$ cat src/rtl/irq_ctrl.sv
// Vectored interrupt controller: synchronises request lines, latches pending bits, and hands the
// lowest-index eligible id to the PC sequencer. Define IRQ_EDGE_EN for rising-edge pending capture.
module irq_ctrl #(
   parameter int          NUM_IRQ      = 8,
   parameter logic [11:0] VECTOR_BASE  = 12'h004,
   parameter int          VECTOR_SHIFT = 1
) (
   input  logic               clk,
   input  logic               reset,
   input  logic [NUM_IRQ-1:0] irq_in,
   input  logic               pause,
   input  logic               stack_full,
   input  logic               int_ack,
   input  logic               reti,
   input  logic               cfg_we,
   input  logic [1:0]         cfg_addr,
   input  logic [7:0]         cfg_wdata,
   output logic [7:0]         cfg_rdata,
   output logic               int_req,
   output logic [11:0]        int_vector,
   output logic               in_isr,
   output logic [2:0]         active_id
);

   typedef enum logic [1:0] {IDLE, REQ, ACTIVE} state_t;

   state_t             state, state_nxt;
   logic [NUM_IRQ-1:0] sync_p0, sync_p1;
   logic [NUM_IRQ-1:0] mask, pend, pend_nxt, pend_set, w1c, elig;
   logic               gie;
   logic [2:0]         winner;
   logic [11:0]        vector_nxt;
   logic               dispatch, ack_take, reti_take;

   // Stage p0/p1: two-flop synchroniser on the asynchronous request lines
   always_ff @(posedge clk) begin
      if (reset) begin
         sync_p0 <= '0;
         sync_p1 <= '0;
      end else begin
         sync_p0 <= irq_in;
         sync_p1 <= sync_p0;
      end
   end

`ifdef IRQ_EDGE_EN
   logic [NUM_IRQ-1:0] sync_prev;

   always_ff @(posedge clk) begin
      if (reset) sync_prev <= '0;
      else       sync_prev <= sync_p1;
   end

   assign pend_set = sync_p1 & ~sync_prev;
`else
   assign pend_set = sync_p1;
`endif

   assign elig      = pend & mask;
   assign ack_take  = (state == REQ) && int_ack;
   assign reti_take = (state == ACTIVE) && reti;
   assign dispatch  = (state == IDLE) && (|elig) && gie && !pause && !stack_full;

   always_comb begin
      winner = 3'd0;
      for (int i = NUM_IRQ - 1; i >= 0; i--) begin
         if (elig[i]) winner = 3'(i);
      end
   end

   assign vector_nxt = VECTOR_BASE + (12'(winner) << VECTOR_SHIFT);

   // A new set outranks a W1C, but the ack clear of the serviced id outranks everything
   always_comb begin
      w1c      = (cfg_we && cfg_addr == 2'd1) ? cfg_wdata[NUM_IRQ-1:0] : '0;
      pend_nxt = (pend & ~w1c) | pend_set;
      for (int i = 0; i < NUM_IRQ; i++) begin
         if (ack_take && active_id == 3'(i)) pend_nxt[i] = 1'b0;
      end
   end

   always_ff @(posedge clk) begin
      if (reset) state <= IDLE;
      else       state <= state_nxt;
   end

   always_comb begin
      state_nxt = state;
      unique case (state)
         IDLE:    if (dispatch)  state_nxt = REQ;
         REQ:     if (ack_take)  state_nxt = ACTIVE;
         ACTIVE:  if (reti_take) state_nxt = IDLE;
         default: state_nxt = IDLE;
      endcase
   end

   always_ff @(posedge clk) begin
      if (reset) begin
         mask       <= '0;
         pend       <= '0;
         gie        <= 1'b0;
         active_id  <= 3'd0;
         int_vector <= 12'd0;
      end else begin
         pend <= pend_nxt;
         if (cfg_we && cfg_addr == 2'd0) mask <= cfg_wdata[NUM_IRQ-1:0];
         if (reti_take)                       gie <= 1'b1;
         else if (ack_take)                   gie <= 1'b0;
         else if (cfg_we && cfg_addr == 2'd2) gie <= cfg_wdata[0];
         if (dispatch) begin
            active_id  <= winner;
            int_vector <= vector_nxt;
         end
      end
   end

   assign int_req = (state == REQ);
   assign in_isr  = (state == ACTIVE);

   always_comb begin
      cfg_rdata = 8'd0;
      unique case (cfg_addr)
         2'd0: cfg_rdata[NUM_IRQ-1:0] = mask;
         2'd1: cfg_rdata[NUM_IRQ-1:0] = pend;
         2'd2: cfg_rdata[0]           = gie;
         2'd3: cfg_rdata              = {3'b000, in_isr, int_req, active_id};
         default: cfg_rdata = 8'd0;
      endcase
   end

endmodule

$ cat config.mk
export PLATFORM = asap7
export DESIGN_NAME = irq_ctrl
export DESIGN_NICKNAME = d
export VERILOG_FILES = /design/src/rtl/irq_ctrl.sv
export SDC_FILE = /design/constraint.sdc
export NUM_CORES = 1
export LEC_CHECK = 0
export BUFFER_PORTS_ARGS = -buffer_cell BUFx2_ASAP7_75t_R
export CORE_MARGIN = 2.5
export CORE_UTILIZATION = 48
export CORNER = BC
export CTS_CLUSTER_DIAMETER = 5
export DETAILED_ROUTE_END_ITERATION = 8
export PLACE_DENSITY = 0.83
export SYNTH_ARGS = -nofsm -noshare
export SYNTH_HDL_FRONTEND = slang
export SYNTH_SLANG_ARGS = --single-unit
$ cat constraint.sdc
# times in ps, capacitances in fF
create_clock -name clk -period 220 [get_ports clk]
set_clock_uncertainty 15 [all_clocks]
set_input_delay 11 -clock clk [delete_from_list [all_inputs] [get_ports clk]]
set_output_delay 11 -clock clk [all_outputs]
set_load 1 [all_outputs]
$ cat asap7_excerpts/config.mk
# Some lines of asap7/config.mk
# The design's config.mk overrides what is set with ?=.
export DONT_USE_CELLS          = *x1p*_ASAP7* *xp*_ASAP7*
export DONT_USE_CELLS          += SDF* ICG*
export MIN_ROUTING_LAYER       ?= M2
export MIN_CLK_ROUTING_LAYER   ?= M4
export MAX_ROUTING_LAYER       ?= M7
$ cat asap7_excerpts/tech.lef
# Some lines of asap7/lef/asap7_tech_1x_201209.lef
LAYER M2
  TYPE ROUTING ;
  DIRECTION HORIZONTAL ;
  WIDTH 0.018 ;
  PITCH 0.045 0.036 ;
END M2
LAYER M3
  TYPE ROUTING ;
  DIRECTION VERTICAL ;
  PITCH 0.036 ;
  WIDTH 0.018 ;
END M3
LAYER M4
  TYPE ROUTING ;
  DIRECTION HORIZONTAL ;
  PITCH 0.048 ;
  WIDTH 0.024 ;
END M4
LAYER M5
  TYPE ROUTING ;
  DIRECTION VERTICAL ;
  PITCH 0.048 ;
  WIDTH 0.024 ;
END M5
LAYER M6
  TYPE ROUTING ;
  DIRECTION HORIZONTAL ;
  PITCH 0.064 ;
  WIDTH 0.032 ;
END M6
LAYER M7
  TYPE ROUTING ;
  DIRECTION VERTICAL ;
  PITCH 0.064 ;
  WIDTH 0.032 ;
  TYPE ROUTING ;
  DIRECTION VERTICAL ;
END M7
# Some lines of asap7/lef/asap7sc7p5t_28_R_1x_220121a.lef
SITE asap7sc7p5t
  CLASS CORE ;
  SIZE 0.054 BY 0.270 ;
END asap7sc7p5t
$ cat asap7_excerpts/setRC.tcl
# Some lines of asap7/setRC.tcl
# Resistance in kohm and capacitance in fF, per um of wire. Final timing uses extracted values instead.
set_layer_rc -layer M2 -resistance 4.62311E-02 -capacitance 1.84542E-01
set_layer_rc -layer M3 -resistance 3.63251E-02 -capacitance 1.53955E-01
set_layer_rc -layer M4 -resistance 2.03083E-02 -capacitance 1.89434E-01
set_layer_rc -layer M5 -resistance 1.93005E-02 -capacitance 1.71593E-01
set_layer_rc -layer M6 -resistance 1.18619E-02 -capacitance 1.76146E-01
set_layer_rc -layer M7 -resistance 1.25311E-02 -capacitance 1.47030E-01
set_wire_rc -signal -resistance 3.23151E-02 -capacitance 1.73323E-01
set_wire_rc -clock -resistance 5.13971E-02 -capacitance 1.44549E-01
$ cat asap7_excerpts/cells.lib
/* An excerpt, not the whole library; the values are those that the flow read. Cells: for some kinds
   of gate, the type with the most total area after synthesis of run 1. It also covers part of the
   worst setup path after layout of run 1. Some of that path's arcs have their delay table, with
   only the index points near the path's slews and loads. Where several tables fit an arc's edges,
   the slowest sets its delay; tables that set no delay on this path are left out. The other tables
   are samples, cut to their first index points. All files have the units and conditions of the
   first. Everything else is left out. */
/* asap7/lib/NLDM/asap7sc7p5t_AO_RVT_FF_nldm_211120.lib.gz */
library (asap7sc7p5t_AO_RVT_FF_nldm_211120) {
  delay_model : table_lookup;
  capacitive_load_unit (1,ff);
  leakage_power_unit : "1pW";
  time_unit : "1ps";
  voltage_unit : "1V";
  input_threshold_pct_fall : 50;
  input_threshold_pct_rise : 50;
  nom_temperature : 0;
  nom_voltage : 0.77;
  output_threshold_pct_fall : 50;
  output_threshold_pct_rise : 50;
  slew_lower_threshold_pct_fall : 10;
  slew_lower_threshold_pct_rise : 10;
  slew_upper_threshold_pct_fall : 90;
  slew_upper_threshold_pct_rise : 90;
  operating_conditions (PVT_0P77V_0C) {
    process : 1;
    temperature : 0;
    voltage : 0.77;
  }
  lu_table_template (delay_template_7x7_x1) {
    variable_1 : input_net_transition;
    variable_2 : total_output_net_capacitance;
  }
  cell (AO21x1_ASAP7_75t_R) {
    area : 0.08748;
    leakage_power () {
      value : 82.0151;
    }
    pin (Y) {
      direction : output;
      function : "(A1 * A2) + (B)";
      timing () {
        related_pin : "A1";
        timing_sense : positive_unate;
        timing_type : combinational;
        cell_fall (delay_template_7x7_x1) {
          index_1 ("20, 40");
          index_2 ("0.72, 1.44, 2.88");
          values ( \
            "18.6259, 20.8265, 24.6215", \
            "22.8343, 25.0844, 28.9883" \
          );
        }
      }
    }
    pin (A1) {
      direction : input;
      capacitance : 0.620008;
    }
    pin (A2) {
      direction : input;
      capacitance : 0.634173;
    }
    pin (B) {
      direction : input;
      capacitance : 0.634463;
    }
  }
  cell (AO32x1_ASAP7_75t_R) {
    area : 0.11664;
    pin (Y) {
      direction : output;
      function : "(A1 * A2 * A3) + (B1 * B2)";
      timing () {
        related_pin : "A2";
        timing_sense : positive_unate;
        timing_type : combinational;
        when : "(A1 * A3 * B1 * !B2)";
        cell_fall (delay_template_7x7_x1) {
          index_1 ("5, 10");
          index_2 ("0.72, 1.44");
          values ( \
            "20.2424, 22.6815", \
            "21.3967, 23.839" \
          );
        }
      }
    }
    pin (A1) {
      direction : input;
      capacitance : 0.555933;
    }
    pin (A2) {
      direction : input;
      capacitance : 0.469737;
    }
    pin (A3) {
      direction : input;
      capacitance : 0.517448;
    }
    pin (B1) {
      direction : input;
      capacitance : 0.485909;
    }
    pin (B2) {
      direction : input;
      capacitance : 0.443089;
    }
  }
}
/* asap7/lib/NLDM/asap7sc7p5t_INVBUF_RVT_FF_nldm_220122.lib.gz */
library (asap7sc7p5t_INVBUF_RVT_FF_nldm_211120) {
  lu_table_template (delay_template_7x7_x1) {
    variable_1 : input_net_transition;
    variable_2 : total_output_net_capacitance;
  }
  cell (BUFx2_ASAP7_75t_R) {
    area : 0.0729;
    pin (Y) {
      direction : output;
      function : "A";
      timing () {
        related_pin : "A";
        timing_sense : positive_unate;
        timing_type : combinational;
        cell_fall (delay_template_7x7_x1) {
          index_1 ("5, 10");
          index_2 ("1.44, 2.88");
          values ( \
            "13.3951, 15.6055", \
            "15.033, 17.2451" \
          );
        }
      }
    }
    pin (A) {
      direction : input;
      capacitance : 0.577042;
    }
  }
  cell (INVx1_ASAP7_75t_R) {
    area : 0.04374;
    pin (Y) {
      direction : output;
      function : "!A";
      timing () {
        related_pin : "A";
        timing_sense : negative_unate;
        timing_type : combinational;
        cell_fall (delay_template_7x7_x1) {
          index_1 ("20, 40");
          index_2 ("1.44, 2.88, 5.76");
          values ( \
            "10.1602, 14.3589, 21.2492", \
            "13.0167, 18.6943, 27.2499" \
          );
        }
      }
    }
    pin (A) {
      direction : input;
      capacitance : 0.683716;
    }
  }
}
/* asap7/lib/NLDM/asap7sc7p5t_OA_RVT_FF_nldm_211120.lib.gz */
library (asap7sc7p5t_OA_RVT_FF_nldm_211120) {
  cell (OA211x2_ASAP7_75t_R) {
    area : 0.11664;
    leakage_power () {
      value : 109.87;
    }
    pin (Y) {
      direction : output;
      function : "(A1 * B * C) + (A2 * B * C)";
    }
    pin (A1) {
      direction : input;
      capacitance : 0.541166;
    }
    pin (A2) {
      direction : input;
      capacitance : 0.570419;
    }
    pin (B) {
      direction : input;
      capacitance : 0.437017;
    }
    pin (C) {
      direction : input;
      capacitance : 0.447261;
    }
  }
}
/* asap7/lib/NLDM/asap7sc7p5t_SIMPLE_RVT_FF_nldm_211120.lib.gz */
library (asap7sc7p5t_SIMPLE_RVT_FF_nldm_250407) {
  cell (NOR2x1_ASAP7_75t_R) {
    area : 0.08748;
    cell_leakage_power : 45.8729;
    leakage_power () {
      value : 45.8729;
    }
    pin (Y) {
      direction : output;
      function : "(!A * !B)";
    }
    pin (A) {
      direction : input;
      capacitance : 1.08944;
    }
    pin (B) {
      direction : input;
      capacitance : 1.10419;
    }
  }
}
/* asap7/lib/NLDM/asap7sc7p5t_SEQ_RVT_FF_nldm_220123.lib */
library (asap7sc7p5t_SEQ_RVT_FF_nldm_220123) {
  lu_table_template (delay_template_7x7) {
    variable_1 : input_net_transition;
    variable_2 : total_output_net_capacitance;
  }
  power_lut_template (passive_power_template_7x1) {
    variable_1 : input_transition_time;
  }
  cell (DFFHQNx1_ASAP7_75t_R) {
    area : 0.2916;
    leakage_power () {
      value : 150.698;
    }
    pin (QN) {
      direction : output;
      function : "IQN";
      timing () {
        related_pin : "CLK";
        timing_sense : non_unate;
        timing_type : rising_edge;
        cell_rise (delay_template_7x7) {
          index_1 ("20, 40");
          index_2 ("2.88, 5.76");
          values ( \
            "46.6707, 55.7888", \
            "50.3807, 59.4977" \
          );
        }
      }
    }
    pin (CLK) {
      direction : input;
      capacitance : 0.52201;
      internal_power () {
        when : "(!D * !QN)";
        fall_power (passive_power_template_7x1) {
          index_1 ("5, 10");
          values ( \
            "0.729938, 0.724046" \
          );
        }
      }
    }
    pin (D) {
      direction : input;
      capacitance : 0.62135;
    }
    ff (IQN,IQNN) {
      clocked_on : "CLK";
      next_state : "!D";
    }
  }
}
# Yosys cells after proc, flatten, opt, wreduce, memory -nomap -nowiden
# Cells that the tools add are included.
# W data, S select, Z words.
# word_totals
out_inout_bits	25
ff_bits	50
inputBits	25
# classes
eq_ne	15
mux	18
bitwise	4
n_addsub	1
reduce_logical	33
# op_table
op	count
$mux W3	8
$pmux W7 S3	1
$logic_and A1 B1 Y1	17
$and A8 B8 Y8	2
$reduce_or A2 Y1	8
$eq A3 B3 Y1 const B	4
$mux W8	1
$not A8 Y8	1
$or A8 B8 Y8	1
$reduce_or A8 Y1	1
$eq A2 B2 Y1 const B	3
$eq A3 B2 Y1 const B	2
$mux W2	3
$pmux W2 S3	1
$add A3 B4 Y5 const A	1
$eq A2 B1 Y1 const B	2
$logic_not A2 Y1	2
$ne A2 B1 Y1 const B	2
$pmux W1 S4	1
$eq A3 B1 Y1 const B	1
$logic_not A3 Y1	1
$mux W1	3
$reduce_and A3 Y1	1
$reduce_bool A3 Y1	1
other kinds (2)	3

# Logic depth before layout (Yosys ltp)
# Gate-level depths: netlist of run 1.
# depth
word_depth	10
ltp_mapped	5
ltp_nobuf	4

# Worst setup path after synthesis of run 1
# OpenSTA, ideal clock, no wires.
# synth_timing
kind	reg2reg
startpoint	reg pend[0]
endpoint	reg int_vector[2]
required_ps	194.9
setup_ps	10.1
arrival_ps	146.4
stages_incl_launch_ff	5
path_buffers	0
slack_ps	48.5
synth_period_minus_slack_ps	171.5
path_cell_list	DFFHQNx1 > OAI22x1 > OR5x1 > AND2x2 > OA211x2
# synth_between
elab_chain_cells	6
# synth_rtl
item	line_no	source
from (decl)	29	logic [NUM_IRQ-1:0] mask, pend, pend_nxt, pend_set, w1c, elig;
from (signal assigned)	105	pend <= pend_nxt;
$and A8 B8 Y8 (*)	59	assign elig = pend & mask;
branches (longest 5 deep; another with $add A3 B4 Y5)	n/a	
to (signal assigned)	112	int_vector <= vector_nxt;
to (decl)	20	output logic [11:0] int_vector,
# Mark *: on every way between the ends.
# A chain may end at the register's enable or synchronous reset.

# Worst setup path in the final report of run 1
# layout_timing
startpoint	reg state[1]
endpoint	out cfg_rdata[4]
# layout_between
elab_chain_cells	2
# layout_rtl
item	line_no	source
from (decl)	27	state_t state, state_nxt;
from (signal assigned)	84	else state <= state_nxt;
$eq A2 B2 Y1	118	assign in_isr = (state == ACTIVE);
$pmux W7 S3	122	unique case (cfg_addr)
to (decl)	18	output logic [7:0] cfg_rdata,
# Every way passes these cells.

# The excerpt's cells in the synthesized netlist of run 1
# synth_cell_usage
cell_type	count	area_um2
DFFHQNx1	41	11.956
AO21x1	26	2.274
OA211x2	18	2.100
NOR2x1	18	1.575
BUFx2	15	1.094
INVx1	24	1.050
AO32x1	4	0.467
other types (22)	69	7.932
total	215	28.446

# Worst setup path after layout of run 1, arc by arc
# Loads are pin plus wire capacitance. Wire resistance can move a delay away from a plain table lookup.
# layout_path_start
kind	reg2out
launch_clock_arrival_ps	41.9
# layout_path_arcs
cell_type	pins	edges	wire_delay_in_ps	input_transition_ps	load_fF	arc_delay_ps
DFFHQNx1	CLK -> QN	rise -> rise	0.0	33.6	3.70	51.6
INVx1	A -> Y	rise -> fall	0.4	31.3	3.95	19.7
AO21x1	A1 -> Y	fall -> fall	0.2	26.7	0.85	20.4
AO32x1	A2 -> Y	fall -> fall	0.1	8.7	0.73	21.1
BUFx2	A -> Y	fall -> fall	0.1	8.6	1.36	14.4
# layout_path_end
arrival_ps	170.1
required_ps	194.0
slack_ps	23.9

==> impl_metrics.env, run 1 <==
export IMPL_min_path_type="input port to register"
export IMPL_clk_pin_slew_ps=34
export IMPL_first_global_vias=2242
export IMPL_placed_area_um2=32.1
export IMPL_diodes=0
export IMPL_clkSinkCount=41
export IMPL_dr_pass1_iters=4
export IMPL_min_from="cfg_wdata[4]"
export IMPL_p_clk_share_pct=34.9
export IMPL_fmax_mhz=5100
export IMPL_min_period_over_period_pct=89.1
export IMPL_p_sw_uw=163
export IMPL_sequentialPowerShare_pct=49.6
export IMPL_tightest_slew_ps=57.3
export IMPL_wl_m2_um=233
export IMPL_worst_ep_arrival_time_ps=170
export IMPL_drc=0
export IMPL_synth_top_flop_cell="DFFHQNx1"
export IMPL_synthAdderAreaFrac_pct=0
export IMPL_whs_ps=0.656
export IMPL_post_route_util_pct=68.4
export IMPL_routed_wl_m3_um=314
export IMPL_grt_overflow=0
export IMPL_place_congestion=0.573
export IMPL_cts_resized=0
export IMPL_insertion_delay_ps=42
export IMPL_coreArea_um2=55.5
export IMPL_rsz0062_at_grt="false"
export IMPL_htree_levels=2
export IMPL_via_per_inst=6.29
export IMPL_rows=27
export IMPL_cts_root_buf="BUFx2"
export IMPL_p_leak_uw=0.0224
export IMPL_drtIter0Drc=66
export IMPL_criticalPathCategory="register to primary output"
export IMPL_numCtsBuffers=5
export IMPL_start_kind="register"
export IMPL_io_pins=50
export IMPL_synth_compound_area_share_pct=30.9
export IMPL_totalWireLength_um=684
export IMPL_syn_area_um2=28.4
export IMPL_ys_warnings_count=1
export IMPL_layout_common_cells="BUFx2 (112), DFFHQNx1 (41), AO21x1 (26)"
export IMPL_drive_gt1_share_pct=50.9
export IMPL_wl_m4_um=102
export IMPL_critPathMaxFanout=5
export IMPL_layout_commonest_cell="BUFx2"
export IMPL_final_area_um2=38.0
export IMPL_synth_comb_area_leader="compound AO/OA/AOI/OAI gates"
export IMPL_start_util_pct=51.2
export IMPL_cap_violations=0
export IMPL_finalCriticalPeriod_ps=196
export IMPL_cts_tree="built"
export IMPL_ant_nets=0
export IMPL_nets=346
export IMPL_syn_inst=215
export IMPL_synth_xor_xnor_area_share_pct=0
export IMPL_powerDensity_mw_per_mm2=16000
export IMPL_yosysSeqAreaShare_pct=42.0
export IMPL_die_area_um2=161
export IMPL_status="completed"
export IMPL_grt_pass1_wl_mm=1.10
export IMPL_finalMaxSlewViolations=0
export IMPL_critPathRequiredTime_ps=194
export IMPL_die_h_um=12.7
export IMPL_synth_area_leaders="DFFHQNx1 (42%), AO21x1 (8.0%), OA211x2 (7.4%)"
export IMPL_numPortBuffers=41
export IMPL_die_w_um=12.7
export IMPL_synth_seq_cells=41
export IMPL_wl_per_cell_um=1.82
export IMPL_dp_hpwl_um=510
export IMPL_switching_share_pct=26.7
export IMPL_fin_setup_tns_ps=0
export IMPL_crit_path_start="state[1]$_SDFFE_PP0P_"
export IMPL_syn_area_per_cell_um2=0.132
export IMPL_end_kind="primary output"
export IMPL_hold_viol=0
export IMPL_cts_path_max_buffers=2
export IMPL_vdd_drop_max_mv=4.60
export IMPL_yosys_area_share_simple_pct=17.6
export IMPL_power_frac_comb_pct=15.5
export IMPL_ys_async_sr_fraction_pct=0
export IMPL_synth_top_area_share_pct=42.0
export IMPL_synth_distinct_cells=29
export IMPL_synth_top_area_cell="DFFHQNx1"
export IMPL_rr_startpoint="state[1]$_SDFFE_PP0P_"
export IMPL_power_report_internal_total_uw=446
export IMPL_setup_viol=0
export IMPL_syn_to_final_growth_pct=33.5
export IMPL_vias=2366
export IMPL_grt_max_degree=21
export IMPL_grt_util_all_layers_pct=5.16
export IMPL_relSlewSlack_pct=82.1
-- cell usage after synthesis (2+ instances only) --
library cell and count:
DFFHQNx1 41, AO21x1 26, INVx1 24, NOR2x1 18, OA211x2 18, BUFx2 15
AND2x2 14, NAND2x1 12, AOI221x1 8, AND3x1 5, OA21x2 5, AO32x1 4
OA22x2 4, OAI22x1 3, AOI21x1 2, OR3x1 2, OR5x1 2
-- per-layer routing --
metal  track usage, %  share of wire [%]  vias to the layer above
M7                  0                  0                        -
M6                  0                  0                        0
M5               1.71                4.7                        2
M4               2.58                 15                       35
M3               9.98                 46                      182
M2               10.8                 34                     1201
M1                  -                  -                      946
-- logic make-up (layout without fill, tap and decap cells) --
kind of cell           after synthesis  after routing
and+or+nand+nor                     56             56
buffers and inverters               44            144
DFF                                 41             41
other                                1              8
AOI/OAI and AO/OA                   73             73
-- power by group through the flow --
stage / clock network (uW) / registers (uW) / logic (uW)
6_report: 213 / 302 / 94.1
5_1_grt: 219 / 303 / 98.9
4_1_cts: 212 / 302 / 93.0
3_5_place_dp: 0 / 312 / 68.8
3_3_place_gp: 0 / 312 / 68.3
2_1_floorplan: 0 / 311 / 52.7
-- registers in the layout, summed over array words and instances (netlist names) --
signal      flops
mask            8
sync_p0         8
state           2
int_vector      3
pend_set        8
gie             1
active_id       3
pend            8
-- repair_timing --
item | in CTS | in global routing
setup buffers | 0 | 0
hold buffers | 66 | 0
hold endpoints to repair | 37 | 0
-- through the flow --
stage / std cells / power, uW / setup slack, ps
finish: 376 / 608 / 23.9
global route: 376 / 621 / 17.6
CTS: 376 / 606 / 24.3
detailed placement: 302 / 381 / 40.6
global placement: 302 / 380 / 43.4
floorplan: 222 / 364 / 48.5
-- final timing paths --
| path | slack (ps) | end | cells past startpoint |
|---|---|---|---|
| max | 24 | cfg_rdata[4] | 4 |
| min | 0.7 | pend[4]$_SDFF_PP0_ | 5 |
| max reg2reg | 32 | int_vector[3]$_SDFFE_PP0P_ | 5 |
| min reg2reg | 16 | pend_set[2]$_SDFF_PP0_ | 1 |
-- worst max-delay path, cell delays in order (launching register included) --
cell      delay [ps]
DFFHQNx1          52
INVx1             20
AO21x1            20
AO32x1            21
BUFx2             14
-- final cells by class --
cell class	count	area, um2
tie cells	8	0.350
clock buffers	6	0.802
fillers	277	17.5
well taps	54	1.57
clock inverters	2	0.233
flip-flops and latches	41	12.0
inverters	26	1.21
repair buffers	110	8.06
multi-input cells	129	13.8
No activity file was read; power rests on OpenSTA's default activity.
==> run 2: changes to the inputs <==
--- a/config.mk
+++ b/config.mk
@@ -17 +17,2 @@
 export SYNTH_SLANG_ARGS = --single-unit
+export TNS_END_PERCENT = 5
==> constraint.sdc (replaced) <==
# times in ps, capacitances in fF
create_clock -name clk -period 220 [get_ports clk]
set_clock_uncertainty 15 [all_clocks]
set_input_delay 22 -clock clk [delete_from_list [all_inputs] [get_ports clk]]
set_output_delay 22 -clock clk [all_outputs]
set_load 1 [all_outputs]
==> impl_metrics.env, run 2 (synthesis gave the netlist of run 1 again) <==
export IMPL_ant_nets=0
export IMPL_grt_util_all_layers_pct=4.93
export IMPL_min_period_over_period_pct=93.8
export IMPL_rows=27
export IMPL_die_h_um=12.7
export IMPL_fillerInstances=327
export IMPL_coreArea_um2=55.5
export IMPL_power_frac_comb_pct=14.7
export IMPL_finalMaxSlewViolations=0
export IMPL_nets=327
export IMPL_wl_m2_um=222
export IMPL_finalCriticalPeriod_ps=206
export IMPL_htree_levels=2
export IMPL_insertion_delay_ps=41
export IMPL_start_util_pct=51.2
export IMPL_grt_pass1_wl_mm=1.03
export IMPL_cts_root_buf="BUFx2"
export IMPL_power_report_internal_total_uw=438
export IMPL_setup_viol=0
export IMPL_drtIter0Drc=75
export IMPL_critPathMaxFanout=5
export IMPL_place_congestion=0.582
export IMPL_rsz0062_at_grt="false"
export IMPL_end_kind="primary output"
export IMPL_cts_tree="built"
export IMPL_diodes=0
export IMPL_layout_common_cells="BUFx2 (93), DFFHQNx1 (41), AO21x1 (26)"
export IMPL_critPathRequiredTime_ps=183
export IMPL_first_global_vias=2178
export IMPL_sequentialPowerShare_pct=51.0
export IMPL_whs_ps=0.392
export IMPL_p_leak_uw=0.0213
export IMPL_wl_m4_um=103
export IMPL_min_path_type="input port to register"
export IMPL_p_clk_share_pct=34.3
export IMPL_holdBufCountCts=45
export IMPL_drc=0
export IMPL_setup_slack_ps=13.6
export IMPL_relSlewSlack_pct=80.6
export IMPL_grt_overflow=0
export IMPL_die_area_um2=161
export IMPL_cap_violations=0
export IMPL_numCtsBuffers=5
export IMPL_clk_pin_slew_ps=32
export IMPL_switching_share_pct=26.0
export IMPL_status="completed"
export IMPL_start_kind="register"
export IMPL_post_cts_setup_buffer_count=0
export IMPL_cts_path_max_buffers=2
export IMPL_numPortBuffers=41
export IMPL_criticalPathCategory="register to primary output"
export IMPL_totalWireLength_um=659
export IMPL_via_per_inst=6.42
export IMPL_vias=2291
export IMPL_drive_gt1_share_pct=47.9
export IMPL_die_w_um=12.7
export IMPL_fin_setup_tns_ps=0
export IMPL_dr_pass1_iters=4
export IMPL_io_pins=50
export IMPL_wl_per_cell_um=1.85
export IMPL_highest_layer="M5"
export IMPL_powerDensity_mw_per_mm2=16200
export IMPL_routed_wl_m3_um=304
export IMPL_hold_viol=0
export IMPL_worst_ep_arrival_time_ps=169
export IMPL_fmax_mhz=4850
export IMPL_vdd_drop_max_mv=3.97
export IMPL_syn_to_final_growth_pct=28.4
export IMPL_p_sw_uw=154
export IMPL_tightest_slew_ps=62.1
export IMPL_clkSinkCount=41
export IMPL_pre_cts_slack_ps=41.9
export IMPL_dp_hpwl_um=502
export IMPL_layout_commonest_cell="BUFx2"
export IMPL_grt_max_degree=21
export IMPL_cts_resized=0
-- run 2: changes by cell type in the layout (fill, tap and decap cells not counted), sizes merged --
cell	change
BUF	-19
-- run 2: per-stage QoR --
stage | std cells | utilization (%) | cell area, um2 | power (uW)
after floorplan | 222 | - | 28.8 | 364
after global placement | 302 | 57.9 | 32.1 | 380
after detailed placement | 302 | 57.9 | 32.1 | 381
after CTS | 355 | 65.6 | 36.4 | 590
after global routing | 357 | 65.8 | 36.5 | 606
final | 357 | 65.8 | 36.5 | 592
-- run 2: cell type report --
type	count	area, um2	share of cell area [%]
Clock buffer	6	0.802	2.19
Clock inverter	2	0.175	0.479
Inverter	26	1.21	3.31
Multi-Input combinational cell	129	13.8	37.7
Sequential cell	41	12.0	32.7
Tap cell	54	1.57	4.31
Tie cell	8	0.350	0.958
Timing Repair Buffer	91	6.68	18.3
-- run 2: power groups by stage --
stage / Sequential (uW) / Clock (uW) / Combinational (uW)
floorplan: 311 / 0 / 52.7
global placement: 312 / 0 / 67.8
detailed placement: 312 / 0 / 68.4
CTS: 302 / 203 / 85.4
global route: 303 / 212 / 91.4
finish: 302 / 203 / 87.1
-- run 2: final timing paths --
path | from | endpoint | slack, ps | depth (start not counted)
max reg2reg | pend[6]$_SDFF_PP0_ | int_vector[2]$_SDFFE_PP0P_ | 44 | 4
max | state[1]$_SDFFE_PP0P_ | cfg_rdata[4] | 14 | 4
min | cfg_wdata[7] | pend[7]$_SDFF_PP0_ | 0.4 | 4
min reg2reg | sync_p0[1]$_SDFF_PP0_ | pend_set[1]$_SDFF_PP0_ | 18 | 1
-- run 2: metal layers --
metal  GRT usage [%]  vias up
M7                 0        -
M6                 0        0
M4              2.96       30
M3              9.61      179
M1                 -      908
M5              1.64        0
M2              9.79     1174
-- run 2: worst max-delay path, cell delays in order, from the launching register on --
cell      delay [ps]
DFFHQNx1          51
INVx1             20
AO21x1            20
AO32x1            22
BUFx2             15
==> run 3: changes to the inputs <==
Settings changed: CORE_ASPECT_RATIO from default to 0.6.
==> impl_metrics.env, run 3 (synthesis gave the netlist of run 1 again) <==
export IMPL_diodes=0
export IMPL_post_route_util_pct=64.4
export IMPL_grt_pass1_wl_mm=1.08
export IMPL_r2r_end="int_vector[2]$_SDFFE_PP0P_"
export IMPL_finalCriticalPeriod_ps=206
export IMPL_dr_pass1_iters=3
export IMPL_rrSetupSlack_ps=39
export IMPL_drive_gt1_share_pct=47.5
export IMPL_layout_commonest_cell="BUFx2"
export IMPL_min_path_type="input port to register"
export IMPL_start_kind="register"
export IMPL_wl_m4_um=113
export IMPL_worst_ep_arrival_time_ps=169
export IMPL_via_per_inst=6.73
export IMPL_cts_tree="built"
export IMPL_min_period_over_period_pct=93.6
export IMPL_critPathRequiredTime_ps=183
export IMPL_die_w_um=14.9
export IMPL_drtIter0Drc=60
export IMPL_setup_viol=0
export IMPL_fin_setup_tns_ps=0
export IMPL_grt_overflow=0
export IMPL_rsz0062_at_grt="false"
export IMPL_vias=2307
export IMPL_cts_path_max_buffers=2
export IMPL_criticalPathCategory="register to primary output"
export IMPL_numCtsBuffers=5
export IMPL_status="completed"
export IMPL_first_global_vias=2122
export IMPL_worstHoldPathCells=4
export IMPL_htree_levels=2
export IMPL_ant_nets=0
export IMPL_powerDensity_mw_per_mm2=16600
export IMPL_min_from="cfg_wdata[4]"
export IMPL_die_area_um2=164
export IMPL_hold_viol=0
export IMPL_tightest_slew_ps=65.6
export IMPL_grt_util_all_layers_pct=5.09
export IMPL_p_leak_uw=0.0212
export IMPL_start_util_pct=50.8
export IMPL_hold_end="pend[4]$_SDFF_PP0_"
export IMPL_grt_m4_usage_pct=3.30
export IMPL_dp_hpwl_um=523
export IMPL_grt_busiest_layer="M2"
export IMPL_insertion_delay_ps=42
export IMPL_die_h_um=11.0
export IMPL_io_pins=50
export IMPL_layout_common_cells="BUFx2 (92), DFFHQNx1 (41), AO21x1 (26)"
export IMPL_relSlewSlack_pct=79.5
export IMPL_post_cts_setup_buffer_count=0
export IMPL_clkSinkCount=41
export IMPL_wl_per_cell_um=2.04
export IMPL_wl_m2_um=272
export IMPL_nets=325
export IMPL_m2_usage_pct=11.6
export IMPL_cts_root_buf="BUFx2"
export IMPL_rows=21
export IMPL_cap_violations=0
export IMPL_critPathMaxFanout=5
export IMPL_finalMaxSlewViolations=0
export IMPL_grt_max_degree=21
export IMPL_multiInputGateArea_um2=13.8
export IMPL_seq_area_um2=12.0
export IMPL_coreArea_um2=56.0
export IMPL_clk_pin_slew_ps=33
export IMPL_global_route_usage_m3_pct=8.64
export IMPL_cts_resized=0
export IMPL_fillerInstances=297
export IMPL_end_kind="primary output"
export IMPL_fmax_mhz=4850
export IMPL_numPortBuffers=41
export IMPL_totalWireLength_um=699
export IMPL_syn_to_final_growth_pct=26.9
export IMPL_drc=0
export IMPL_rr_startpoint="pend[6]$_SDFF_PP0_"
export IMPL_routed_wl_m3_um=287
export IMPL_worstRegToRegCells=4
export IMPL_vdd_drop_max_mv=6.73
export IMPL_place_congestion=0.595
==> run 3: metrics by stage <==
stage | hold slack, ps | power [uW] | instances | cell area, um2 | setup WS [ps]
6_report | 0.162 | 601 | 343 | 36.1 | 14.0
5_1_grt | 0.618 | 612 | 343 | 36.1 | 7.70
4_1_cts | 0.211 | 598 | 342 | 36.0 | 14.8
3_5_place_dp | 18.1 | 381 | 289 | 31.7 | 39.3
3_3_place_gp | 17.9 | 380 | 289 | 31.7 | 40.0
2_1_floorplan | 9.15 | 364 | 222 | 28.8 | 48.5
==> run 3: worst max-delay path, cell delays in order, from the launching register on <==
cell,delay (ps)
DFFHQNx1,51
INVx1,20
AO21x1,21
AO32x1,21
BUFx2,15
==> run 3: where the power goes <==
part           internal (uW)  switching (uW)
Clock                    101             110
Combinational           47.6            39.3
Sequential               291            11.0
Total                    440             161
==> run 3: worst max-delay path by stage <==
stage | startpoint | end | cells past startpoint
6_report | state[1]$_SDFFE_PP0P_ | cfg_rdata[4] | 4
5_1_grt | state[1]$_SDFFE_PP0P_ | cfg_rdata[4] | 4
4_1_cts | state[1]$_SDFFE_PP0P_ | cfg_rdata[4] | 4
3_5_place_dp | cfg_addr[0] | mask[7]$_SDFFE_PP0P_ | 4
3_3_place_gp | pend[6]$_SDFF_PP0_ | int_vector[2]$_SDFFE_PP0P_ | 4
2_1_floorplan | pend[0]$_SDFF_PP0_ | int_vector[2]$_SDFFE_PP0P_ | 4
==> run 3: per-layer routing <==
layer | share of wire (%) | up-vias
M7 | 0 | -
M6 | 0 | 0
M5 | 3.7 | 0
M4 | 16 | 27
M3 | 41 | 185
M2 | 39 | 1191
M1 | - | 904
==> run 3: final cells by class <==
type | instances | area share [%]
inverters | 26 | 3.35
multi-input cells | 129 | 38.2
flip-flops and latches | 41 | 33.1
well taps | 42 | 3.39
tie cells | 8 | 0.970
repair buffers | 89 | 18.1
clock buffers | 6 | 2.22
clock inverters | 2 | 0.646
==> run 3: repair_timing <==
action,4_1_cts,5_1_grt
endpoints found under the setup margin,0,0
hold endpoints to repair,37,1
hold buffers,45,1
